The PDK used here is ASAP7 with modified .lib files: the timing, capacitance and power values were changed, while the .lef, .gds and wire RC files are unchanged. All results below are for the modified .lib, and differ from what the original PDK gives.

==> src/rtl/ahb_lite_arb_2to1_pkg.sv <==
// Shared types and constants for the two-port AHB-Lite arbiter.
package ahb_lite_arb_2to1_pkg;

    localparam int unsigned AHB_ADDR_W = 32;

    typedef enum logic [1:0] {
        HTRANS_IDLE   = 2'b00,
        HTRANS_BUSY   = 2'b01,
        HTRANS_NONSEQ = 2'b10,
        HTRANS_SEQ    = 2'b11
    } htrans_e;

    localparam logic [2:0] HBURST_SINGLE = 3'b000;

    typedef struct packed {
        logic [AHB_ADDR_W-1:0] addr;
        logic                  write;
        logic [2:0]            size;
        logic [3:0]            prot;
    } ahb_addr_req_t;

    // Returns the winning port index; pref only matters when both request.
    function automatic logic arb_pick(input logic req0, input logic req1, input logic pref);
        if (req0 && req1) begin
            return pref;
        end
        return req1;
    endfunction

endpackage

==> src/rtl/ahb_lite_arb_2to1_if.sv <==
// AHB-Lite bus bundle; master drives the address/data phase, slave answers.
interface ahb_lite_arb_2to1_if #(
    parameter int unsigned ADDR_W = 32,
    parameter int unsigned DATA_W = 32
);
    logic [ADDR_W-1:0] haddr;
    logic [1:0]        htrans;
    logic              hwrite;
    logic [2:0]        hsize;
    logic [3:0]        hprot;
    logic [2:0]        hburst;
    logic              hmastlock;
    logic [DATA_W-1:0] hwdata;
    logic [DATA_W-1:0] hrdata;
    logic              hready;
    logic              hresp;

    modport master (
        output haddr, htrans, hwrite, hsize, hprot, hburst, hmastlock, hwdata,
        input  hrdata, hready, hresp
    );

    // Upstream adapters issue SINGLE only, so burst/lock are not consumed.
    modport slave (
        input  haddr, htrans, hwrite, hsize, hprot, hwdata,
        output hrdata, hready, hresp
    );
endinterface

==> src/rtl/ahb_lite_arb_2to1_req_hold.sv <==
// Per-port request capture: hold register for a not-yet-issued address phase
// plus the outstanding flag that drives this port's hready back-pressure.
module ahb_lite_arb_2to1_req_hold
    import ahb_lite_arb_2to1_pkg::*;
(
    input  logic          clk,
    input  logic          rst_n,
    input  logic [1:0]    htrans,
    input  ahb_addr_req_t live,
    input  logic          granted,
    input  logic          bus_ready,
    input  logic          dp_mine,
    output logic          req,
    output logic          held,
    output logic          hready,
    output ahb_addr_req_t sel
);
    logic          hold_vld;
    ahb_addr_req_t hold_req;
    logic          outstanding;
    logic          live_vld;
    logic          issued;

    assign hready   = !outstanding || (dp_mine && bus_ready);
    assign live_vld = (htrans == HTRANS_NONSEQ) && hready;
    assign issued   = granted && bus_ready;
    assign req      = hold_vld || live_vld;
    assign held     = hold_vld;
    assign sel      = hold_vld ? hold_req : live;

    always_ff @(posedge clk or negedge rst_n) begin
        if (!rst_n) begin
            hold_vld    <= 1'b0;
            hold_req    <= '0;
            outstanding <= 1'b0;
        end else begin
            // A port with a pending hold is stalled, so live and hold never coexist.
            if (hold_vld) begin
                if (issued) begin
                    hold_vld <= 1'b0;
                end
            end else if (live_vld && !issued) begin
                hold_vld <= 1'b1;
                hold_req <= live;
            end

            // New acceptance wins over completion for back-to-back transfers.
            if (live_vld) begin
                outstanding <= 1'b1;
            end else if (dp_mine && bus_ready) begin
                outstanding <= 1'b0;
            end
        end
    end
endmodule

==> src/rtl/ahb_lite_arb_2to1.sv <==
// Two-master to one-slave AHB-Lite arbiter: live grants pass straight through,
// losers are held and replayed ahead of any new live request.
module ahb_lite_arb_2to1
    import ahb_lite_arb_2to1_pkg::*;
#(
    parameter int unsigned ADDR_W      = 32,
    parameter int unsigned DATA_W      = 32,
    parameter bit          ROUND_ROBIN = 1'b0,
    parameter int unsigned PRIO_PORT   = 1
) (
    input  logic                hclk_i,
    input  logic                hresetn_i,
    ahb_lite_arb_2to1_if.slave  s0,
    ahb_lite_arb_2to1_if.slave  s1,
    ahb_lite_arb_2to1_if.master m
);
    ahb_addr_req_t     live0, live1, sel0, sel1, gnt_req;
    logic              req0, req1, held0, held1, hready0, hready1;
    logic              gnt_vld, gnt_port, pref;
    logic              addr_lock, lock_port;
    logic              dp_vld, dp_owner, rr_ptr;
    logic              dp_mine0, dp_mine1;
    logic [DATA_W-1:0] wdata_sel;

    assign live0 = '{addr: AHB_ADDR_W'(s0.haddr), write: s0.hwrite, size: s0.hsize, prot: s0.hprot};
    assign live1 = '{addr: AHB_ADDR_W'(s1.haddr), write: s1.hwrite, size: s1.hsize, prot: s1.hprot};

    assign dp_mine0 = dp_vld && !dp_owner;
    assign dp_mine1 = dp_vld &&  dp_owner;

    ahb_lite_arb_2to1_req_hold u_hold0 (
        .clk       (hclk_i),
        .rst_n     (hresetn_i),
        .htrans    (s0.htrans),
        .live      (live0),
        .granted   (gnt_vld && !gnt_port),
        .bus_ready (m.hready),
        .dp_mine   (dp_mine0),
        .req       (req0),
        .held      (held0),
        .hready    (hready0),
        .sel       (sel0)
    );

    ahb_lite_arb_2to1_req_hold u_hold1 (
        .clk       (hclk_i),
        .rst_n     (hresetn_i),
        .htrans    (s1.htrans),
        .live      (live1),
        .granted   (gnt_vld && gnt_port),
        .bus_ready (m.hready),
        .dp_mine   (dp_mine1),
        .req       (req1),
        .held      (held1),
        .hready    (hready1),
        .sel       (sel1)
    );

    // Locked address first, then held losers, then live requests.
    always_comb begin
        pref     = ROUND_ROBIN ? rr_ptr : (PRIO_PORT == 1);
        gnt_vld  = 1'b0;
        gnt_port = 1'b0;
        if (hresetn_i) begin
            if (addr_lock) begin
                gnt_vld  = 1'b1;
                gnt_port = lock_port;
            end else if (held0 || held1) begin
                gnt_vld  = 1'b1;
                gnt_port = arb_pick(held0, held1, pref);
            end else if (req0 || req1) begin
                gnt_vld  = 1'b1;
                gnt_port = arb_pick(req0, req1, pref);
            end
        end
    end

    assign gnt_req   = gnt_port ? sel1 : sel0;
    assign wdata_sel = dp_owner ? s1.hwdata : s0.hwdata;

    assign m.haddr     = gnt_vld ? ADDR_W'(gnt_req.addr) : '0;
    assign m.htrans    = gnt_vld ? HTRANS_NONSEQ : HTRANS_IDLE;
    assign m.hwrite    = gnt_vld && gnt_req.write;
    assign m.hsize     = gnt_vld ? gnt_req.size : '0;
    assign m.hprot     = gnt_vld ? gnt_req.prot : '0;
    assign m.hburst    = HBURST_SINGLE;
    assign m.hmastlock = 1'b0;
    assign m.hwdata    = dp_vld ? wdata_sel : '0;

    assign s0.hrdata = m.hrdata;
    assign s1.hrdata = m.hrdata;
    assign s0.hready = hready0;
    assign s1.hready = hready1;
    assign s0.hresp  = dp_mine0 && m.hresp;
    assign s1.hresp  = dp_mine1 && m.hresp;

    always_ff @(posedge hclk_i or negedge hresetn_i) begin
        if (!hresetn_i) begin
            addr_lock <= 1'b0;
            lock_port <= 1'b0;
            dp_vld    <= 1'b0;
            dp_owner  <= 1'b0;
            rr_ptr    <= 1'b0;
        end else if (m.hready) begin
            addr_lock <= 1'b0;
            dp_vld    <= gnt_vld;
            if (gnt_vld) begin
                dp_owner <= gnt_port;
                rr_ptr   <= ~gnt_port;
            end
        end else begin
            addr_lock <= gnt_vld;
            lock_port <= gnt_port;
        end
    end
endmodule

==> src/flat_wrapper.sv <==
// flat-port wrapper written by rule: the top's interface ports become plain ports
module ahb_lite_arb_2to1_flat import ahb_lite_arb_2to1_pkg::*;
#(
    parameter int unsigned ADDR_W      = 32,
    parameter int unsigned DATA_W      = 32,
    parameter bit          ROUND_ROBIN = 1'b0,
    parameter int unsigned PRIO_PORT   = 1
)
  (hclk_i, hresetn_i, s0_haddr, s0_htrans, s0_hwrite, s0_hsize, s0_hprot, s0_hwdata, s0_hrdata, s0_hready, s0_hresp, s1_haddr, s1_htrans, s1_hwrite, s1_hsize, s1_hprot, s1_hwdata, s1_hrdata, s1_hready, s1_hresp, m_haddr, m_htrans, m_hwrite, m_hsize, m_hprot, m_hburst, m_hmastlock, m_hwdata, m_hrdata, m_hready, m_hresp);
  ahb_lite_arb_2to1_if #(.ADDR_W(ADDR_W), .DATA_W(DATA_W)) s0_i ();
  ahb_lite_arb_2to1_if #(.ADDR_W(ADDR_W), .DATA_W(DATA_W)) s1_i ();
  ahb_lite_arb_2to1_if #(.ADDR_W(ADDR_W), .DATA_W(DATA_W)) m_i ();
  input  logic hclk_i;
  input  logic hresetn_i;
  input wire logic [$bits(s0_i.haddr)-1:0] s0_haddr;
  input wire logic [$bits(s0_i.htrans)-1:0] s0_htrans;
  input wire logic [$bits(s0_i.hwrite)-1:0] s0_hwrite;
  input wire logic [$bits(s0_i.hsize)-1:0] s0_hsize;
  input wire logic [$bits(s0_i.hprot)-1:0] s0_hprot;
  input wire logic [$bits(s0_i.hwdata)-1:0] s0_hwdata;
  output wire logic [$bits(s0_i.hrdata)-1:0] s0_hrdata;
  output wire logic [$bits(s0_i.hready)-1:0] s0_hready;
  output wire logic [$bits(s0_i.hresp)-1:0] s0_hresp;
  input wire logic [$bits(s1_i.haddr)-1:0] s1_haddr;
  input wire logic [$bits(s1_i.htrans)-1:0] s1_htrans;
  input wire logic [$bits(s1_i.hwrite)-1:0] s1_hwrite;
  input wire logic [$bits(s1_i.hsize)-1:0] s1_hsize;
  input wire logic [$bits(s1_i.hprot)-1:0] s1_hprot;
  input wire logic [$bits(s1_i.hwdata)-1:0] s1_hwdata;
  output wire logic [$bits(s1_i.hrdata)-1:0] s1_hrdata;
  output wire logic [$bits(s1_i.hready)-1:0] s1_hready;
  output wire logic [$bits(s1_i.hresp)-1:0] s1_hresp;
  output wire logic [$bits(m_i.haddr)-1:0] m_haddr;
  output wire logic [$bits(m_i.htrans)-1:0] m_htrans;
  output wire logic [$bits(m_i.hwrite)-1:0] m_hwrite;
  output wire logic [$bits(m_i.hsize)-1:0] m_hsize;
  output wire logic [$bits(m_i.hprot)-1:0] m_hprot;
  output wire logic [$bits(m_i.hburst)-1:0] m_hburst;
  output wire logic [$bits(m_i.hmastlock)-1:0] m_hmastlock;
  output wire logic [$bits(m_i.hwdata)-1:0] m_hwdata;
  input wire logic [$bits(m_i.hrdata)-1:0] m_hrdata;
  input wire logic [$bits(m_i.hready)-1:0] m_hready;
  input wire logic [$bits(m_i.hresp)-1:0] m_hresp;
  assign s0_i.haddr = s0_haddr;
  assign s0_i.htrans = s0_htrans;
  assign s0_i.hwrite = s0_hwrite;
  assign s0_i.hsize = s0_hsize;
  assign s0_i.hprot = s0_hprot;
  assign s0_i.hwdata = s0_hwdata;
  assign s0_hrdata = s0_i.hrdata;
  assign s0_hready = s0_i.hready;
  assign s0_hresp = s0_i.hresp;
  assign s1_i.haddr = s1_haddr;
  assign s1_i.htrans = s1_htrans;
  assign s1_i.hwrite = s1_hwrite;
  assign s1_i.hsize = s1_hsize;
  assign s1_i.hprot = s1_hprot;
  assign s1_i.hwdata = s1_hwdata;
  assign s1_hrdata = s1_i.hrdata;
  assign s1_hready = s1_i.hready;
  assign s1_hresp = s1_i.hresp;
  assign m_haddr = m_i.haddr;
  assign m_htrans = m_i.htrans;
  assign m_hwrite = m_i.hwrite;
  assign m_hsize = m_i.hsize;
  assign m_hprot = m_i.hprot;
  assign m_hburst = m_i.hburst;
  assign m_hmastlock = m_i.hmastlock;
  assign m_hwdata = m_i.hwdata;
  assign m_i.hrdata = m_hrdata;
  assign m_i.hready = m_hready;
  assign m_i.hresp = m_hresp;
  ahb_lite_arb_2to1 #(.ADDR_W(ADDR_W), .DATA_W(DATA_W), .ROUND_ROBIN(ROUND_ROBIN), .PRIO_PORT(PRIO_PORT)) u_core (.hclk_i(hclk_i), .hresetn_i(hresetn_i), .s0(s0_i), .s1(s1_i), .m(m_i));
endmodule
==> config.mk <==
export PLATFORM = asap7
export DESIGN_NAME = ahb_lite_arb_2to1_flat
export DESIGN_NICKNAME = d
export VERILOG_FILES = /design/src/rtl/ahb_lite_arb_2to1_pkg.sv /design/src/rtl/ahb_lite_arb_2to1_if.sv /design/src/rtl/ahb_lite_arb_2to1_req_hold.sv /design/src/rtl/ahb_lite_arb_2to1.sv /design/src/flat_wrapper.sv
export SDC_FILE = /design/constraint.sdc
export NUM_CORES = 1
export LEC_CHECK = 0
export ABC_CLOCK_PERIOD_IN_PS = 220
export BC_NLDM_LIB_FILES = /design/modified/asap7sc7p5t_AO_RVT_FF_nldm_211120.lib /design/modified/asap7sc7p5t_INVBUF_RVT_FF_nldm_220122.lib /design/modified/asap7sc7p5t_OA_RVT_FF_nldm_211120.lib /design/modified/asap7sc7p5t_SIMPLE_RVT_FF_nldm_211120.lib /design/modified/asap7sc7p5t_SEQ_RVT_FF_nldm_220123.lib
export BUFFER_PORTS_ARGS = -buffer_cell BUFx2_ASAP7_75t_R
export CAP_MARGIN = 5
export CORE_MARGIN = 3
export CORE_UTILIZATION = 40
export CORNER = BC
export DETAILED_ROUTE_END_ITERATION = 8
export MAX_ROUTING_LAYER = M5
export PLACE_DENSITY_LB_ADDON = 0.12
export SLEW_MARGIN = 30
export SYNTH_ARGS = -nofsm -noshare
export SYNTH_HDL_FRONTEND = slang
export SYNTH_SLANG_ARGS = --single-unit
==> constraint.sdc <==
# times in ps, capacitances in fF
create_clock -name hclk_i -period 220 [get_ports hclk_i]
set_input_delay 11 -clock hclk_i [delete_from_list [all_inputs] [get_ports hclk_i]]
set_output_delay 11 -clock hclk_i [all_outputs]
set_load 2 [all_outputs]
==> asap7_excerpts/config.mk <==
# Some lines of asap7/config.mk
# A value set with ?= is a default, which the design's own settings replace.
export DONT_USE_CELLS          = *x1p*_ASAP7* *xp*_ASAP7*
export DONT_USE_CELLS          += SDF* ICG*
export MIN_ROUTING_LAYER       ?= M2
export MIN_CLK_ROUTING_LAYER   ?= M4
export MAX_ROUTING_LAYER       ?= M7
==> asap7_excerpts/tech.lef <==
# Some lines of asap7/lef/asap7_tech_1x_201209.lef
LAYER M2
  TYPE ROUTING ;
  DIRECTION HORIZONTAL ;
  WIDTH 0.018 ;
  PITCH 0.045 0.036 ;
END M2
LAYER M3
  TYPE ROUTING ;
  DIRECTION VERTICAL ;
  PITCH 0.036 ;
  WIDTH 0.018 ;
END M3
LAYER M4
  TYPE ROUTING ;
  DIRECTION HORIZONTAL ;
  PITCH 0.048 ;
  WIDTH 0.024 ;
END M4
LAYER M5
  TYPE ROUTING ;
  DIRECTION VERTICAL ;
  PITCH 0.048 ;
  WIDTH 0.024 ;
END M5
LAYER M6
  TYPE ROUTING ;
  DIRECTION HORIZONTAL ;
  PITCH 0.064 ;
  WIDTH 0.032 ;
END M6
LAYER M7
  TYPE ROUTING ;
  DIRECTION VERTICAL ;
  PITCH 0.064 ;
  WIDTH 0.032 ;
  TYPE ROUTING ;
  DIRECTION VERTICAL ;
END M7
# Some lines of asap7/lef/asap7sc7p5t_28_R_1x_220121a.lef
SITE asap7sc7p5t
  CLASS CORE ;
  SIZE 0.054 BY 0.270 ;
END asap7sc7p5t
==> asap7_excerpts/setRC.tcl <==
# Some lines of asap7/setRC.tcl
# kohm/um and fF/um, for estimates until the routed wires are extracted.
set_layer_rc -layer M2 -resistance 4.62311E-02 -capacitance 1.84542E-01
set_layer_rc -layer M3 -resistance 3.63251E-02 -capacitance 1.53955E-01
set_layer_rc -layer M4 -resistance 2.03083E-02 -capacitance 1.89434E-01
set_layer_rc -layer M5 -resistance 1.93005E-02 -capacitance 1.71593E-01
set_layer_rc -layer M6 -resistance 1.18619E-02 -capacitance 1.76146E-01
set_layer_rc -layer M7 -resistance 1.25311E-02 -capacitance 1.47030E-01
set_wire_rc -signal -resistance 3.23151E-02 -capacitance 1.73323E-01
set_wire_rc -clock -resistance 5.13971E-02 -capacitance 1.44549E-01
==> asap7_excerpts/modified/cells.lib <==
/* modified .lib: these are not the original PDK's values */
/* Excerpt of the modified library that the flow read. It holds, for a selection of cell families,
   the type with the most instances after synthesis (run 1). Some cells of the worst setup path
   after layout (run 1) are included. Delay tables are given for some arcs of that path, cut to the
   rows and columns near its slews and loads. Of an arc's conditions, only those that set its delay
   on the path are kept. Further tables are examples, with their first few index points only. All
   files have the units and conditions of the first. Other cells, attributes and tables are omitted.
   */
/* /design/modified/asap7sc7p5t_AO_RVT_FF_nldm_211120.lib (modified) */
library (asap7sc7p5t_AO_RVT_FF_nldm_211120) {
  delay_model : table_lookup;
  capacitive_load_unit (1,ff);
  leakage_power_unit : "1pW";
  time_unit : "1ps";
  voltage_unit : "1V";
  nom_voltage : 0.77;
  lu_table_template (delay_template_7x7_x1) {
    variable_1 : input_net_transition;
    variable_2 : total_output_net_capacitance;
  }
  cell (AO21x1_ASAP7_75t_R) {
    area : 0.08748;
    leakage_power () {
      value : 47.5688;
    }
    pin (Y) {
      direction : output;
      function : "(A1 * A2) + (B)";
      max_capacitance : 46.08;
    }
    pin (A1) {
      direction : input;
      capacitance : 0.80601;
    }
    pin (A2) {
      direction : input;
      capacitance : 0.824425;
    }
    pin (B) {
      direction : input;
      capacitance : 0.824802;
    }
  }
  cell (AO32x2_ASAP7_75t_R) {
    area : 0.13122;
    pin (Y) {
      direction : output;
      function : "(A1 * A2 * A3) + (B1 * B2)";
      max_capacitance : 92.16;
      timing () {
        related_pin : "B1";
        timing_sense : positive_unate;
        timing_type : combinational;
        when : "(A1 * A2 * !A3 * B2)";
        cell_fall (delay_template_7x7_x1) {
          index_1 ("5, 10");
          index_2 ("2.88, 5.76, 11.52, 23.04");
          values ( \
            "28.3927, 33.0007, 40.7516, 54.785", \
            "29.7192, 34.3312, 42.1167, 56.152" \
          );
        }
      }
    }
    pin (A1) {
      direction : input;
      capacitance : 0.730499;
    }
    pin (A2) {
      direction : input;
      capacitance : 0.610407;
    }
    pin (A3) {
      direction : input;
      capacitance : 0.67238;
    }
    pin (B1) {
      direction : input;
      capacitance : 0.633567;
    }
    pin (B2) {
      direction : input;
      capacitance : 0.57672;
    }
  }
}
/* /design/modified/asap7sc7p5t_INVBUF_RVT_FF_nldm_220122.lib (modified) */
library (asap7sc7p5t_INVBUF_RVT_FF_nldm_211120) {
  lu_table_template (delay_template_7x7_x1) {
    variable_1 : input_net_transition;
    variable_2 : total_output_net_capacitance;
  }
  cell (BUFx12f_ASAP7_75t_R) {
    area : 0.26244;
    pin (Y) {
      direction : output;
      function : "A";
      max_capacitance : 368.64;
      timing () {
        related_pin : "A";
        timing_sense : positive_unate;
        timing_type : combinational;
        cell_fall (delay_template_7x7_x1) {
          index_1 ("20, 40");
          index_2 ("11.52, 23.04, 46.08, 92.16");
          values ( \
            "19.744, 22.8753, 28.3813, 38.7848", \
            "24.4609, 27.6959, 33.2978, 43.7798" \
          );
        }
      }
    }
    pin (A) {
      direction : input;
      capacitance : 3.14812;
    }
  }
  cell (BUFx2_ASAP7_75t_R) {
    area : 0.0729;
    leakage_power () {
      value : 76.5412;
    }
    pin (Y) {
      direction : output;
      function : "A";
      max_capacitance : 92.16;
    }
    pin (A) {
      direction : input;
      capacitance : 0.698221;
    }
  }
  cell (BUFx3_ASAP7_75t_R) {
    area : 0.08748;
    pin (Y) {
      direction : output;
      function : "A";
      max_capacitance : 92.16;
      timing () {
        related_pin : "A";
        timing_sense : positive_unate;
        timing_type : combinational;
        cell_fall (delay_template_7x7_x1) {
          index_1 ("5, 10");
          index_2 ("1.44, 2.88, 5.76");
          values ( \
            "12.9058, 14.6128, 17.4922", \
            "14.6166, 16.3248, 19.197" \
          );
        }
      }
    }
    pin (A) {
      direction : input;
      capacitance : 0.839151;
    }
  }
  cell (INVx1_ASAP7_75t_R) {
    area : 0.04374;
    leakage_power () {
      value : 31.3116;
    }
    pin (Y) {
      direction : output;
      function : "!A";
      max_capacitance : 46.08;
      timing () {
        related_pin : "A";
        timing_sense : negative_unate;
        timing_type : combinational;
        cell_rise (delay_template_7x7_x1) {
          index_1 ("5, 10");
          index_2 ("0.72, 1.44");
          values ( \
            "4.53029, 6.25288", \
            "5.8195, 7.71972" \
          );
        }
      }
    }
    pin (A) {
      direction : input;
      capacitance : 0.629019;
    }
  }
}
/* /design/modified/asap7sc7p5t_OA_RVT_FF_nldm_211120.lib (modified) */
library (asap7sc7p5t_OA_RVT_FF_nldm_211120) {
  lu_table_template (delay_template_7x7_x1) {
    variable_1 : input_net_transition;
    variable_2 : total_output_net_capacitance;
  }
  cell (OA21x2_ASAP7_75t_R) {
    area : 0.10206;
    leakage_power () {
      value : 111.289;
    }
    pin (Y) {
      direction : output;
      function : "(A1 * B) + (A2 * B)";
      max_capacitance : 92.16;
      timing () {
        related_pin : "A2";
        timing_sense : positive_unate;
        timing_type : combinational;
        cell_fall (delay_template_7x7_x1) {
          index_1 ("10, 20, 40");
          index_2 ("1.44, 2.88");
          values ( \
            "21.7626, 24.6591", \
            "25.3325, 28.243", \
            "30.9142, 33.9459" \
          );
        }
      }
      timing () {
        related_pin : "B";
        timing_sense : positive_unate;
        timing_type : combinational;
        when : "(A1 * A2)";
        cell_fall (delay_template_7x7_x1) {
          index_1 ("10, 20");
          index_2 ("1.44, 2.88");
          values ( \
            "16.8209, 19.27", \
            "20.4593, 22.9528" \
          );
        }
      }
    }
    pin (A1) {
      direction : input;
      capacitance : 0.575072;
    }
    pin (A2) {
      direction : input;
      capacitance : 0.603096;
    }
    pin (B) {
      direction : input;
      capacitance : 0.591779;
    }
  }
}
/* /design/modified/asap7sc7p5t_SIMPLE_RVT_FF_nldm_211120.lib (modified) */
library (asap7sc7p5t_SIMPLE_RVT_FF_nldm_250407) {
  lu_table_template (delay_template_7x7) {
    variable_1 : input_net_transition;
    variable_2 : total_output_net_capacitance;
  }
  power_lut_template (power_template_7x7) {
    variable_1 : input_transition_time;
    variable_2 : total_output_net_capacitance;
  }
  cell (AND2x2_ASAP7_75t_R) {
    area : 0.08748;
    cell_leakage_power : 93.2173;
    leakage_power () {
      value : 93.2173;
    }
    pin (Y) {
      direction : output;
      function : "(A * B)";
      max_capacitance : 92.16;
      timing () {
        related_pin : "A";
        timing_sense : positive_unate;
        timing_type : combinational;
        cell_rise (delay_template_7x7) {
          index_1 ("5, 10, 20");
          index_2 ("1.44, 2.88, 5.76");
          values ( \
            "10.9948, 12.8775, 16.1251", \
            "11.7287, 13.6096, 16.8529", \
            "13.0384, 14.9293, 18.1822" \
          );
        }
      }
      internal_power () {
        related_pin : "B";
        rise_power (power_template_7x7) {
          index_1 ("5, 10");
          index_2 ("1.44, 2.88");
          values ( \
            "0.756491, 0.781753", \
            "0.745052, 0.767133" \
          );
        }
      }
    }
    pin (A) {
      direction : input;
      capacitance : 0.684288;
    }
    pin (B) {
      direction : input;
      capacitance : 0.698183;
    }
  }
  cell (NAND2x1_ASAP7_75t_R) {
    area : 0.08748;
    cell_leakage_power : 43.8137;
    leakage_power () {
      value : 43.8137;
    }
    pin (Y) {
      direction : output;
      function : "(!A) + (!B)";
      max_capacitance : 46.08;
      internal_power () {
        related_pin : "B";
        rise_power (power_template_7x7) {
          index_1 ("5, 10");
          index_2 ("0.72, 1.44, 2.88");
          values ( \
            "0.246042, 0.269004, 0.290013", \
            "0.224405, 0.244327, 0.267498" \
          );
        }
      }
    }
    pin (A) {
      direction : input;
      capacitance : 1.34872;
    }
    pin (B) {
      direction : input;
      capacitance : 1.35069;
    }
  }
  cell (NAND2x2_ASAP7_75t_R) {
    area : 0.1458;
    pin (Y) {
      direction : output;
      function : "(!A) + (!B)";
      max_capacitance : 92.16;
      timing () {
        related_pin : "B";
        timing_sense : negative_unate;
        timing_type : combinational;
        cell_fall (delay_template_7x7) {
          index_1 ("40, 80");
          index_2 ("1.44, 2.88");
          values ( \
            "12.6479, 17.1541", \
            "14.6941, 20.5454" \
          );
        }
      }
    }
    pin (A) {
      direction : input;
      capacitance : 2.62386;
    }
    pin (B) {
      direction : input;
      capacitance : 2.7772;
    }
  }
  cell (NOR2x1_ASAP7_75t_R) {
    area : 0.08748;
    cell_leakage_power : 28.4412;
    leakage_power () {
      value : 28.4412;
    }
    pin (Y) {
      direction : output;
      function : "(!A * !B)";
      max_capacitance : 46.08;
      timing () {
        related_pin : "A";
        timing_sense : negative_unate;
        timing_type : combinational;
        cell_rise (delay_template_7x7) {
          index_1 ("5, 10");
          index_2 ("0.72, 1.44");
          values ( \
            "6.86443, 8.7756", \
            "8.09743, 10.0696" \
          );
        }
      }
    }
    pin (A) {
      direction : input;
      capacitance : 1.03497;
    }
    pin (B) {
      direction : input;
      capacitance : 1.04898;
    }
  }
  cell (OR2x2_ASAP7_75t_R) {
    area : 0.08748;
    cell_leakage_power : 81.1672;
    leakage_power () {
      value : 81.1672;
    }
    pin (Y) {
      direction : output;
      function : "(A) + (B)";
      max_capacitance : 92.16;
      timing () {
        related_pin : "A";
        timing_sense : positive_unate;
        timing_type : combinational;
        cell_rise (delay_template_7x7) {
          index_1 ("5, 10, 20");
          index_2 ("1.44, 2.88");
          values ( \
            "10.8556, 12.6456", \
            "12.0417, 13.8271", \
            "14.2773, 16.0626" \
          );
        }
      }
    }
    pin (A) {
      direction : input;
      capacitance : 0.57986;
    }
    pin (B) {
      direction : input;
      capacitance : 0.577762;
    }
  }
  cell (TIEHIx1_ASAP7_75t_R) {
    area : 0.04374;
    cell_leakage_power : 0.501611;
    leakage_power () {
      value : 0.501611;
    }
    pin (H) {
      direction : output;
      function : "1";
    }
  }
}
/* /design/modified/asap7sc7p5t_SEQ_RVT_FF_nldm_220123.lib (modified) */
library (asap7sc7p5t_SEQ_RVT_FF_nldm_220123) {
  lu_table_template (delay_template_7x7) {
    variable_1 : input_net_transition;
    variable_2 : total_output_net_capacitance;
  }
  power_lut_template (passive_power_template_7x1) {
    variable_1 : input_transition_time;
  }
  cell (DFFASRHQNx1_ASAP7_75t_R) {
    area : 0.37908;
    leakage_power () {
      value : 144.91;
    }
    pin (QN) {
      direction : output;
      function : "IQN";
      max_capacitance : 46.08;
      timing () {
        related_pin : "CLK";
        timing_sense : non_unate;
        timing_type : rising_edge;
        cell_rise (delay_template_7x7) {
          index_1 ("20, 40, 80");
          index_2 ("2.88, 5.76, 11.52");
          values ( \
            "54.079, 64.4355, 82.0839", \
            "58.2823, 68.638, 86.2792", \
            "63.789, 74.1385, 91.7892" \
          );
        }
      }
    }
    pin (CLK) {
      direction : input;
      capacitance : 0.684287;
      internal_power () {
        when : "(!D * !RESETN * !SETN * !QN)";
        rise_power (passive_power_template_7x1) {
          index_1 ("5, 10");
          values ( \
            "0.29436, 0.290101" \
          );
        }
      }
    }
    pin (D) {
      direction : input;
      capacitance : 0.847863;
    }
    pin (RESETN) {
      direction : input;
      capacitance : 1.09196;
    }
    pin (SETN) {
      direction : input;
      capacitance : 1.58367;
    }
    ff (IQN,IQNN) {
      clear : "!SETN";
      clocked_on : "CLK";
      next_state : "!D";
      preset : "!RESETN";
    }
  }
}
(results with the modified .lib)
## Word level (Yosys, flattened, before mapping)

Cells that the tools add are included.

| storage, ports and cells | value |
|---|---|
| output and inout port bits | 146 |
| input bits | 184 |
| logic and storage cells | 95 |
| bits in registers | 88 |

| operators by class | value |
|---|---|
| reduce and logical (&&, ||, !) cells | 34 |
| muxes and demuxes | 41 |
| equality and inequality tests | 2 |
| bitwise operators | 2 |

Operators with widths:

| operator | number |
|---|---|
| 40-bit 2-to-1 mux | 3 |
| 32-bit 2-to-1 mux | 3 |
| 1-bit 2-to-1 mux | 32 |
| 1-bit logical AND | 17 |
| 1-bit zero test | 6 |
| 1-bit logical OR | 6 |
| 2-bit AND reduction | 3 |
| 2-bit == test (second input constant) | 2 |
| 4-bit 2-to-1 mux | 1 |
| 2-bit nonzero test | 2 |
| 3-bit 2-to-1 mux | 1 |
| 2-bit 2-to-1 mux | 1 |
| 1-bit inverter | 2 |

## Depth between registers and ports, before layout

Gate-level depths: netlist (run 1).

| logic depth | value |
|---|---|
| depth after elaboration | 24 |
| mapped depth | 10 |
| mapped depth without buffers | 6 |

## By module

A second synthesis (run 1) with hierarchy kept.

| unflattened totals | value |
|---|---|
| cell total of the unflattened synthesis | 812 |
| area, all modules | 96.811 µm² |

Modules (own cells, without submodules):

| module | instances | cells an instance | seq. area each (µm²) | area each (µm²) |
|---|---|---|---|---|
| ahb_lite_arb_2to1_req_hold | 2 | 232 | 15.921 | 32.659 |
| ahb_lite_arb_2to1 | 1 | 348 | 1.516 | 31.493 |

## Worst setup path after synthesis (run 1)

No wires, ideal clock.

| path | value |
|---|---|
| path kind | register to register |
| from | reg u_core.addr_lock |
| to | reg u_core.u_hold1.hold_req[18] (netlist bit) |
| arrival | 215.8 ps |
| path buffers | 3 |
| required time | 204.1 ps |
| clock period less this slack | 231.7 ps |
| path slack | -11.7 ps |
| library setup time | 15.9 ps |
| cell stages (with the launch flop) | 9 |
| cells stage by stage | DFFASRHQNx1 > INVx1 > AO211x2 > OA31x2 > BUFx6f > OA21x2 > BUFx4f > BUFx12f > OA22x2 |

| on the way | value |
|---|---|
| cells in the longest elaborated chain, start to end | 7 |
| elaborated cells on any way between the ends | 9 |
| those cells by class | 4 x mux; 5 x reduce/logical |

RTL lines:

| element | line | source |
|---|---|---|
| start, declared | ahb_lite_arb_2to1.sv:20 | `logic addr_lock, lock_port;` |
| start signal, assigned | ahb_lite_arb_2to1.sv:112 | `addr_lock <= gnt_vld;` |
| 1-bit 2-to-1 mux | ahb_lite_arb_2to1.sv:65 | `if (addr_lock) begin` |
| 1-bit 2-to-1 mux | ahb_lite_arb_2to1.sv:64 | `if (hresetn_i) begin` |
| 1-bit logical AND (*) | ahb_lite_arb_2to1.sv:50 | `.granted (gnt_vld && gnt_port),` |
| 1-bit logical AND (*) | ahb_lite_arb_2to1_req_hold.sv:26 | `assign issued = granted && bus_ready;` |
| 1-bit zero test (*) | ahb_lite_arb_2to1_req_hold.sv:42 | `end else if (live_vld && !issued) begin` |
| 1-bit logical AND (*) | ahb_lite_arb_2to1_req_hold.sv:42 |  |
| 2-bit AND reduction (no line) (*) | - |  |
| end signal, assigned | ahb_lite_arb_2to1_req_hold.sv:44 | `hold_req <= live;` |
| end, declared | ahb_lite_arb_2to1_req_hold.sv:19 | `ahb_addr_req_t hold_req;` |

Every way passes the cells marked *; elsewhere a longest branch is shown, timed or not.
A chain may end at the register's enable or synchronous reset.

## Worst setup path in the final report (run 1)

| path | value |
|---|---|
| from | reg u_core.addr_lock |
| to | out m_haddr[26] |

| on the way | value |
|---|---|
| cells in the longest elaborated chain, start to end | 4 |
| elaborated cells on any way between the ends | 6 |
| those cells by class | 6 x mux |

RTL lines:

| element | line | source |
|---|---|---|
| 1-bit 2-to-1 mux | ahb_lite_arb_2to1.sv:65 |  |
| 1-bit 2-to-1 mux | ahb_lite_arb_2to1.sv:64 |  |
| 40-bit 2-to-1 mux | ahb_lite_arb_2to1.sv:78 | `assign gnt_req = gnt_port ? sel1 : sel0;` |
| 32-bit 2-to-1 mux (*) | ahb_lite_arb_2to1.sv:81 | `assign m.haddr = gnt_vld ? ADDR_W'(gnt_req.addr) : '0;` |
| end, declared | flat_wrapper.sv:33 | `output wire logic [$bits(m_i.haddr)-1:0] m_haddr;` |

Marked as above.

## Use of the excerpt's cells after synthesis (run 1)

Instances and area:

| cell type | number | total area (µm²) |
|---|---|---|
| NAND2x1 | 120 | 10.498 |
| BUFx2 | 118 | 8.602 |
| AND2x2 | 109 | 9.535 |
| DFFASRHQNx1 | 88 | 33.359 |
| OA21x2 | 84 | 8.573 |
| AO21x1 | 77 | 6.736 |
| INVx1 | 52 | 2.274 |
| BUFx3 | 12 | 1.050 |
| NOR2x1 | 4 | 0.350 |
| BUFx12f | 1 | 0.262 |
| NAND2x2 | 1 | 0.146 |
| OR2x2 | 1 | 0.087 |
| TIEHIx1 | 1 | 0.044 |
| other types (18) | 149 | 23.707 |
| total | 817 | 105.224 |

## Cell delays on the worst setup path of the routed design (run 1)

Loads are pin plus wire capacitance. Wire resistance can move a delay away from a plain table lookup.

| start of the path | value |
|---|---|
| path kind | register to output |
| launch clock arrival | 55.3 ps |

Arcs:

| cell type | arc | edges | input wire delay (ps) | input slew (ps) | load capacitance (fF) | arc delay (ps) | output arrival (ps) |
|---|---|---|---|---|---|---|---|
| DFFASRHQNx1 | CLK->QN | rise->rise | 0.0 | 25.4 | 5.32 | 63.8 | 119.1 |
| NAND2x2 | B->Y | rise->fall | 0.4 | 45.5 | 1.64 | 13.5 | 133.0 |
| OA21x2 | B->Y | fall->fall | 0.2 | 18.7 | 0.73 | 18.7 | 151.9 |
| AO32x2 | B1->Y | fall->fall | 0.0 | 8.8 | 7.91 | 36.1 | 188.0 |
| BUFx12f | A->Y | fall->fall | 1.8 | 28.7 | 28.25 | 21.1 | 210.9 |
| OA211x2 | B->Y | fall->fall | 12.3 | 42.9 | 0.77 | 43.7 | 266.9 |
| OA21x2 | A2->Y | fall->fall | 0.1 | 11.4 | 0.97 | 21.3 | 288.2 |
| BUFx3 | A->Y | fall->fall | 0.0 | 8.4 | 2.50 | 15.2 | 303.5 |

| end of the path | value |
|---|---|
| arrival | 303.8 ps |
| required time | 209.0 ps |
| path slack | -94.8 ps |

(results with the modified .lib)
==> results of run 1 <==
## report_power, final
group | leakage (nW) | switching, mW | internal (mW) | total, mW
Combinational | 86.0 | 0.165 | 0.217 | 0.383
Sequential | 7.62 | 0.000409 | 0.362 | 0.363
Clock | 1.17 | 0.291 | 0.149 | 0.441
## worst register-to-register path, stage delays in order (launching register included)
cell and delay (ps):
DFFASRHQNx1 64, NAND2x2 14, BUFx3 18, BUFx3 14, OAI21x1 6, OA31x2 33
BUFx6f 20, BUFx6f 15, NOR2x2 15, BUFx6f 24, BUFx6f 18, OAI22x1 14
## how the worst max path moves through the flow
stage | from | to | cells past startpoint
5_1_grt | u_core.addr_lock | m_hsize[1] | 7
3_5_place_dp | u_core.addr_lock | m_haddr[26] | 7
4_1_cts | u_core.addr_lock | m_hsize[1] | 7
2_1_floorplan | u_core.addr_lock | u_core.u_hold1.hold_req[18] | 8
3_3_place_gp | u_core.u_hold1.held | m_haddr[26] | 7
6_report | u_core.addr_lock | m_haddr[26] | 7
## cells by family (layout without fill, tap and decap cells)
kind of cell | count (synthesis) | count (layout)
AOI/OAI and AO/OA | 292 | 292
and+or+nand+nor | 240 | 240
buffers and inverters | 195 | 614
DFF | 88 | 88
other | 2 | 93
## flip-flops by register name (all words and copies together) (netlist names)
register / count
u_core.u_hold0.hold_req: 40
u_core.u_hold1.outstanding: 1
u_core.addr_lock: 1
u_core.u_hold0.outstanding: 1
u_core.dp_vld: 1
u_core.lock_port: 1
u_core.dp_owner: 1
u_core.u_hold1.held: 1
u_core.u_hold0.held: 1
u_core.u_hold1.hold_req: 40
## routing by layer
layer	vias to the layer above	GRT usage (%)	part of all wire (%)	wire [um]
M1	3598	-	-	-
M2	5203	19.9	39	1440
M3	581	15.0	42	1520
M4	233	3.94	13	474
M5	0	3.12	6.1	225
M6	0	-	0	0
M7	-	-	0	0
## metrics by stage
step / utilization, % / power [mW] / setup TNS (ps) / std cells
detailed placement: 48.0 / 0.625 / -2274 / 1158
global placement: 48.0 / 0.624 / -2139 / 1158
floorplan: - / 0.551 / -349 / 908
CTS: 59.3 / 1.18 / -7782 / 1438
global route: 59.7 / 1.22 / -9356 / 1445
finish: 59.7 / 1.19 / -8053 / 1445
## repair_timing
action                                 CTS  global route
setup endpoints to repair              155           155
setup buffers                           20             4
gates cloned                            26             3
endpoints found under the hold margin  103             5
gates resized for setup                198            25
hold buffers                           219             5
pin swaps                               48            12
## final cells by class
type | instances | area, um2
inverter | 53 | 2.45
clock buffer | 9 | 0.919
clock inverter | 6 | 0.875
tap | 118 | 3.44
fill | 1367 | 104
sequential | 88 | 33.4
tie | 93 | 4.07
timing repair buffer | 546 | 49.2
multi-input combinational | 532 | 59.2
## cell usage after synthesis (6+ instances only)
library cell	count	area [um2]
NAND2x1	120	10.5
BUFx2	118	8.60
AND2x2	109	9.54
DFFASRHQNx1	88	33.4
OA21x2	84	8.57
AO21x1	77	6.74
INVx1	52	2.27
AO211x2	41	9.56
OA211x2	40	4.67
OAI22x1	39	5.69
BUFx3	12	1.05
BUFx6f	6	0.875
==> results_dict.tcl, run 1 <==
set metrics [dict create \
    grt_max_degree 72 \
    drv_cap 0 \
    holdCritPathClass "primary input to flop" \
    holdCritStartpoint "s0_hprot[2]" \
    cp.required_ps 209 \
    first_global_vias 8553 \
    hold-path-cell-count 5 \
    synth_flop_cell "DFFASRHQNx1" \
    rr_worst_depth 11 \
    cp_cell_sequence "NAND2x2 > OA21x2 > AO32x2 > BUFx12f > OA211x2 > OA21x2 > BUFx3" \
    synth-xor-area-share_pct 0 \
    die_y_um 22.2 \
    rows 59 \
    rsz0062_at_grt "true" \
    die_w_um 22.2 \
    min_period_ps 315 \
    drc 0 \
    diodes 0 \
    synth_compound_area_share_pct 35.0 \
    wl_mm 3.66 \
    slowest_stage "DFFASRHQNx1" \
    syn_area_per_cell_um2 0.129 \
    syn_area_um2 105 \
    h-tree-depth 3 \
    worst_path_largest_cell_delay_ps 64 \
    path_common_cell "OA21x2" \
    clk_latency_ps 55 \
    synthArstFlopShare_pct 100 \
    worst_pin_slew_ps 181 \
    vias 9615 \
    synth_cell_types 31 \
    finalHoldViolCount 0 \
    fin_nets 1507 \
    cts_tree "built" \
    drv_slew 0 \
    wire_per_inst_um 2.53 \
    yosys_warnings 1 \
    power_density_nw_per_um2 7730 \
    netlist_instances 817 \
    r2r-end "u_core.u_hold1.hold_req[15]" \
    synthAdderAreaFrac_pct 0 \
    placedInstanceArea_um2 124 \
    status "finished, violations left" \
    ant_nets 0 \
    path_clk_slew_ps 28 \
    crit_type "flop to output pin" \
    layout-drive-gt1-share_pct 63.9 \
    synth_comb_area_leader "compound AO/OA/AOI/OAI gates" \
    leakage_nw 94.7 \
    rrSetupSlack_ps -51 \
    end_kind "output pin" \
    timing.final.ws_setup_ps -94.8 \
    drt_iter0_drc 180 \
    io_pins 330 \
    vias_per_cell 6.65 \
    fin_area_um2 153 \
    relSlewSlack_pct 43.4 \
    critical_path_buf_inv_count 2 \
    yosysSeqAreaShare_pct 31.7 \
    cts_buffer_depth 2 \
    core_um2 257 \
    layout_commonest_cell "BUFx2" \
    cts_num_sinks 88 \
    grt_usage_pct 11.1 \
    vdd_drop_max_mv 3.58 \
    dr.pass1.iters 4 \
    period_share_pct 143 \
    cp_max_fo 27 \
    cp_top_family "compound AO/OA/AOI/OAI gates" \
    worstPathArrival_ps 304 \
    maxClockFrequency_mhz 3180 \
    r2r-start "u_core.addr_lock" \
    start_util_pct 40.9 \
    hold_slack_ps 2.69 \
    portBuffers 228 \
    synth_seq_cells 88 \
    finalSetupViolCount 155 \
    violations "negative setup slack" \
    grt-ovfl-total 0 \
    finClkSkew_ps 3.61 \
    syn2layout_area_growth_pct 45.9 \
    gp_congestion 0.588 \
    critPathLaunchType "flop" \
    clock-root-buffer "BUFx4" \
    mostFrequentLayoutCells "394 x BUFx2, 120 x NAND2x1, 94 x AND2x2" \
    hpwlAfterDp_mm 2.53 \
    cts_made_buffers 9 \
    synthSimpleGateAreaFrac_pct 20.1 \
    grt_pass1_wl_mm 5.23 \
    pre_cts_ws_ps -28.3 \
    design.die.area_um2 494 \
    whs_endpoint "u_core.u_hold0.hold_req[2]" \
]
No activity file was read; power rests on OpenSTA's default activity.
==> run 2: changes to the inputs <==
- GPL_TIMING_DRIVEN: default -> 0
- PLACE_DENSITY: default -> 0.72
- PLACE_DENSITY_LB_ADDON: 0.12 -> default
(results with the modified .lib)
==> results_dict.tcl, run 2 (same netlist as run 1, synthesis figures left out) <==
set metrics [dict create \
    holdCritPathClass "primary input to flop" \
    clk_latency_ps 56 \
    path_common_cell "BUFx6f" \
    cp.required_ps 209 \
    dr_wl_m3_mm 1.88 \
    rsz0062_at_grt "true" \
    worst_path_largest_cell_delay_ps 65 \
    violations "negative setup slack" \
    whs_endpoint "u_core.u_hold0.hold_req[1]" \
    io_pins 330 \
    fin_setup_tns_ps -7784 \
    critical_path_buf_inv_count 3 \
    placedInstanceArea_um2 135 \
    wirelength_m2_mm 1.40 \
    core_um2 257 \
    path_clk_slew_ps 28 \
    cts_tree "built" \
    drc 0 \
    start_util_pct 40.9 \
    fin_util_pct 63.0 \
    h-tree-depth 3 \
    crit_type "flop to output pin" \
    dr.pass1.iters 4 \
    rrSetupSlack_ps -51 \
    hold-path-cell-count 5 \
    gp_congestion 0.606 \
    ant_nets 0 \
    layout_commonest_cell "BUFx2" \
    first_global_vias 9402 \
    r2r-end "u_core.u_hold1.hold_req[12]" \
    period_share_pct 139 \
    cp_max_fo 5 \
    finalHoldViolCount 0 \
    mostFrequentLayoutCells "539 x BUFx2, 116 x NAND2x1, 109 x AND2x2" \
    portBuffers 291 \
    relSlewSlack_pct 58.2 \
    grt-ovfl-total 0 \
    critPathLaunchType "flop" \
    drv_cap 0 \
    dr_wl_m4_um 612 \
    wire_per_inst_um 2.61 \
    power_density_nw_per_um2 7730 \
    cts_num_sinks 88 \
    drt_iter0_drc 154 \
    vdd_drop_max_mv 3.81 \
    finalSetupViolCount 157 \
    wl_mm 4.16 \
    leakage_nw 97.2 \
    r2r-start "u_core.addr_lock" \
    hold_slack_ps 2.14 \
    vias 10500 \
    status "finished, violations left" \
    cp_cell_sequence "NAND2x2 > OA21x2 > AO32x2 > BUFx6f > BUFx6f > NAND2x1 > OA211x2 > BUFx3" \
    vias_per_cell 6.59 \
    worstPathArrival_ps 296 \
    cts_made_buffers 9 \
    die_w_um 22.2 \
    fin_nets 1655 \
    design.die.area_um2 494 \
    slowest_stage "DFFASRHQNx1" \
    fin_area_um2 162 \
    grt_max_degree 34 \
    end_kind "output pin" \
    clock-root-buffer "BUFx4" \
    timing.final.ws_setup_ps -86.8 \
    syn2layout_area_growth_pct 54.0 \
    rows 59 \
    worst_pin_slew_ps 134 \
    diodes 0 \
    holdCritStartpoint "s0_hprot[1]" \
    drv_slew 0 \
    rr_worst_depth 10 \
    min_period_ps 307 \
    cts_buffer_depth 2 \
    finClkSkew_ps 4.07 \
    maxClockFrequency_mhz 3260 \
    cp_top_family "compound AO/OA/AOI/OAI gates" \
    hpwlAfterDp_mm 3.13 \
    largestRegisters "u_core.u_hold0.hold_req (40), u_core.u_hold1.hold_req (40)" \
    die_y_um 22.2 \
    grt_usage_pct 12.3 \
    layout-drive-gt1-share_pct 67.9 \
    grt_pass1_wl_mm 5.74 \
]
## run 2: changes by cell type in the layout (fill, tap and decap cells not counted), sizes merged
cell,before,now
OA21,84,85
BUF,555,702
INV,58,59
## run 2: worst register-to-register path, stage by stage, from the launching register on
cell and delay [ps]:
DFFASRHQNx1 65, NAND2x2 21, BUFx3 19, BUFx6f 13
OAI21x1 8, OA31x2 28, BUFx6f 18, OA21x2 30
BUFx3 23, BUFx6f 17, OAI22x1 14
## run 2: what timing repair did
| item | CTS | global route |
|---|---|---|
| gates resized for setup | 135 | 72 |
| hold buffers | 205 | 3 |
| hold endpoints to repair | 118 | 3 |
| pin swaps | 27 | 24 |
| gates cloned | 15 | 14 |
| setup buffers | 18 | 11 |
| setup endpoints to repair | 152 | 156 |
## run 2: worst max-delay path by stage
| stage | from | cells past startpoint | to | slack (ps) |
|---|---|---|---|---|
| after floorplan | u_core.addr_lock | 8 | u_core.u_hold1.hold_req[18] | -7 |
| after global placement | hresetn_i | 8 | m_haddr[10] | -163 |
| after detailed placement | u_core.dp_vld | 7 | m_haddr[8] | -32 |
| after CTS | u_core.dp_owner | 9 | m_haddr[21] | -83 |
| after global routing | u_core.addr_lock | 8 | m_haddr[10] | -95 |
| final | u_core.addr_lock | 8 | m_haddr[7] | -87 |
## run 2: power by group
group          internal (mW)  total [mW]  switching, mW
logic                  0.252       0.442          0.191
registers              0.362       0.362       0.000229
clock network          0.152       0.448          0.296
total                  0.765        1.25          0.487
## run 2: final cells by class
cell class                      count  area, um2
Fill cell                        1310       95.2
Sequential cell                    88       33.4
Timing Repair Buffer              555       44.7
Tie cell                           93       4.07
Clock inverter                      7      0.758
Multi-Input combinational cell    533       58.5
Tap cell                          118       3.44
Buffer                            138       13.6
Inverter                           53       2.64
Clock buffer                        9      0.919
## run 2: stage by stage
step                      total power [mW]  setup WS [ps]  instances
after CTS                             1.24          -83.1       1569
after global routing                  1.29          -94.8       1594
after floorplan                      0.551          -7.42        908
final                                 1.25          -86.8       1594
after global placement               0.697           -163       1317
after detailed placement             0.704          -31.6       1319
## run 2: layer usage
metal | vias up | track usage, % | share of wire [%]
M6 | 0 | - | 0
M5 | 0 | 3.31 | 6.5
M4 | 177 | 4.73 | 15
M7 | - | - | 0
M2 | 5589 | 19.4 | 34
M1 | 3898 | - | -
M3 | 839 | 18.8 | 45
==> run 3: changes to the inputs <==
- PLACE_DENSITY: 0.72 -> 0.73
- SYNTH_HIERARCHICAL: default -> 1
- SYNTH_MINIMUM_KEEP_SIZE: default -> 0
(results with the modified .lib)
==> results_dict.tcl, run 3 <==
set metrics [dict create \
    vias_per_cell 6.44 \
    start_util_pct 41.3 \
    synth_seq_cells 88 \
    cts_made_buffers 9 \
    critical_path_buf_inv_count 3 \
    grt-ovfl-total 0 \
    rsz0062_at_grt "true" \
    gp_congestion 0.597 \
    netlist_instances 812 \
    drv_slew 0 \
    synth.top_cells.by_area "DFFASRHQNx1 34%, AO21x1 17%, NOR2x1 14%" \
    hold_slack_ps 3.48 \
    worst_path_largest_cell_delay_ps 54 \
    finalSetupViolCount 157 \
    cts_num_sinks 88 \
    violations "negative setup slack" \
    rrSetupSlack_ps -111 \
    largestRegisters "u_core/u_hold0/hold_req (40), u_core/u_hold1/hold_req (40)" \
    path_clk_slew_ps 24 \
    wl_mm 4.05 \
    r2r-end "u_core/u_hold0/hold_req[26]" \
    synthArstFlopShare_pct 100 \
    wire_per_inst_um 2.50 \
    dp_cells 1307 \
    grt_usage_pct 12.8 \
    clock-root-buffer "BUFx4" \
    cts_tree "built" \
    core_um2 234 \
    layout_commonest_cell "BUFx2" \
    die_y_um 21.6 \
    min_period_ps 331 \
    rows 56 \
    io_pins 330 \
    worstPathArrival_ps 373 \
    worst_pin_slew_ps 153 \
    cp_cell_sequence "BUFx6f > AND2x4 > AO21x2 > AND3x1 > OR2x2 > OR4x1 > OA21x2 > BUFx12f > OA21x2 > NAND2x2 > AND5x2 > BUFx6f > OA21x2" \
    r2r-start "u_core/dp_owner" \
    syn_area_per_cell_um2 0.119 \
    vdd_drop_max_mv 12.9 \
    vias 10400 \
    dr.pass1.iters 4 \
    portBuffers 292 \
    holdCritPathClass "primary input to asynchronous set/reset pin" \
    path_common_cell "OA21x2" \
    cp_top_family "simple AND/OR/NAND/NOR gates" \
    synth_top_cell_by_area "DFFASRHQNx1" \
    swShare_pct 42.2 \
    clk_latency_ps 56 \
    synthTopCellsByCount "191 x AO21x1, 158 x NOR2x1, 113 x BUFx2, 88 x DFFASRHQNx1, 87 x OA21x2" \
    cts_buffer_depth 2 \
    leakage_nw 80.6 \
    grt_pass1_wl_mm 5.65 \
    power_frac_clock_pct 7.9 \
    drt_iter0_drc 137 \
    hpwlAfterDp_mm 2.93 \
    crit_type "flop to flop" \
    period_share_pct 150 \
    power_frac_seq_pct 22.9 \
    relSlewSlack_pct 52.1 \
    timing.final.ws_setup_ps -111 \
    rr_worst_depth 13 \
    diodes 0 \
    switching_power_mw 2.31 \
    mostFrequentLayoutCells "605 x BUFx2, 191 x AO21x1, 102 x NOR2x1" \
    synth.most_common_cell "AO21x1" \
    status "finished, violations left" \
    grt_max_degree 37 \
    first_global_vias 9566 \
    fin_nets 1684 \
    synth_flop_cell "DFFASRHQNx1" \
    layout-drive-gt1-share_pct 64.1 \
    cp.required_ps 262 \
    yosysSeqAreaShare_pct 34.5 \
    slowest_stage "DFFASRHQNx1" \
    critPathLaunchType "flop" \
    synth_top_area_share_pct 34.5 \
    design.die.area_um2 465 \
    ant_nets 0 \
    drv_cap 0 \
    syn_area_um2 96.8 \
    synth_cell_types 23 \
    end_kind "flop" \
    power_density_nw_per_um2 33900 \
    finalHoldViolCount 0 \
    syn2layout_area_growth_pct 66.8 \
    finClkSkew_ps 3.80 \
    fin_util_pct 68.9 \
    drc 0 \
    stdcell_count 1616 \
    die_w_um 21.6 \
    cp_max_fo 6 \
    p_comb_share_pct 69.2 \
    intPower_mw 3.16 \
    yosys_warnings 35 \
    h-tree-depth 3 \
    maxClockFrequency_mhz 3020 \
]
run 3: cell types whose count changed after synthesis, sizes merged, moves of 40 or more:
cell   previous run  this run
NAND2           121         6
AO21             77       193
OA211            40         0
NOR2              5       158
AND3              2        44
AO211            41         1
run 3: cell type report:
class / count / area, um2
fill: 1144 / 72.8
multi-input combinational: 571 / 57.0
timing repair buffer: 589 / 48.8
sequential: 88 / 33.4
buffer: 131 / 12.5
tie: 93 / 4.07
tap: 112 / 3.27
clock buffer: 13 / 1.34
inverter: 16 / 0.831
clock inverter: 2 / 0.219
timing repair inverter: 1 / 0.0875
run 3: how the worst max path moves through the flow:
| stage | slack [ps] | cells after the start | start | endpoint |
|---|---|---|---|---|
| 2_1_floorplan | -117 | 15 | u_core/dp_owner | u_core/u_hold0/hold_req[26] |
| 3_3_place_gp | -233 | 9 | hresetn_i | u_core/u_hold0/hold_req[31] |
| 3_5_place_dp | -140 | 16 | u_core/dp_owner | u_core/u_hold0/hold_req[31] |
| 4_1_cts | -110 | 15 | u_core/dp_owner | u_core/u_hold0/hold_req[26] |
| 5_1_grt | -119 | 13 | u_core/dp_owner | u_core/u_hold0/hold_req[26] |
| 6_report | -111 | 13 | u_core/dp_owner | u_core/u_hold0/hold_req[26] |
run 3: logic make-up after synthesis:
family          synth area share, %
buf+inv                        11.8
flops                          34.5
simple gates                   26.0
compound gates                 27.5
other cells                   0.181
run 3: timing repair:
action | CTS | global route
pin swaps | 11 | 33
gates resized for setup | 80 | 131
hold endpoints to repair | 110 | 0
gates cloned | 15 | 7
hold buffers | 254 | 0
setup buffers | 26 | 4
setup endpoints to repair | 157 | 158
run 3: per-layer routing:
| layer | track usage (%) | wire length [um] | vias to the layer above |
|---|---|---|---|
| M3 | 19.3 | 1870 | 836 |
| M1 | - | - | 3914 |
| M7 | - | 0 | - |
| M5 | 3.53 | 239 | 0 |
| M4 | 4.89 | 560 | 169 |
| M2 | 20.1 | 1380 | 5486 |
| M6 | - | 0 | 0 |
run 3: worst min-delay path, delay by kind of cell:
kind	cells	cell delay, ps
buffers and inverters	3	79
run 3: power groups by stage:
stage	Combinational (mW)	Sequential (mW)	Clock, mW
2_1_floorplan	2.45	1.22	0
3_3_place_gp	3.05	1.24	0
3_5_place_dp	3.07	1.25	0
4_1_cts	3.48	1.23	0.429
5_1_grt	3.92	1.27	0.448
6_report	3.79	1.25	0.431
run 3: metrics by stage:
stage / instance area [um2] / setup WS [ps] / setup TNS (ps) / power, mW
after global placement: 129 / -233 / -22681 / 4.29
after global routing: 161 / -119 / -12627 / 5.64
after CTS: 157 / -110 / -11320 / 5.13
after floorplan: 104 / -117 / -8452 / 3.68
after detailed placement: 130 / -140 / -11390 / 4.32
final: 161 / -111 / -11183 / 5.47
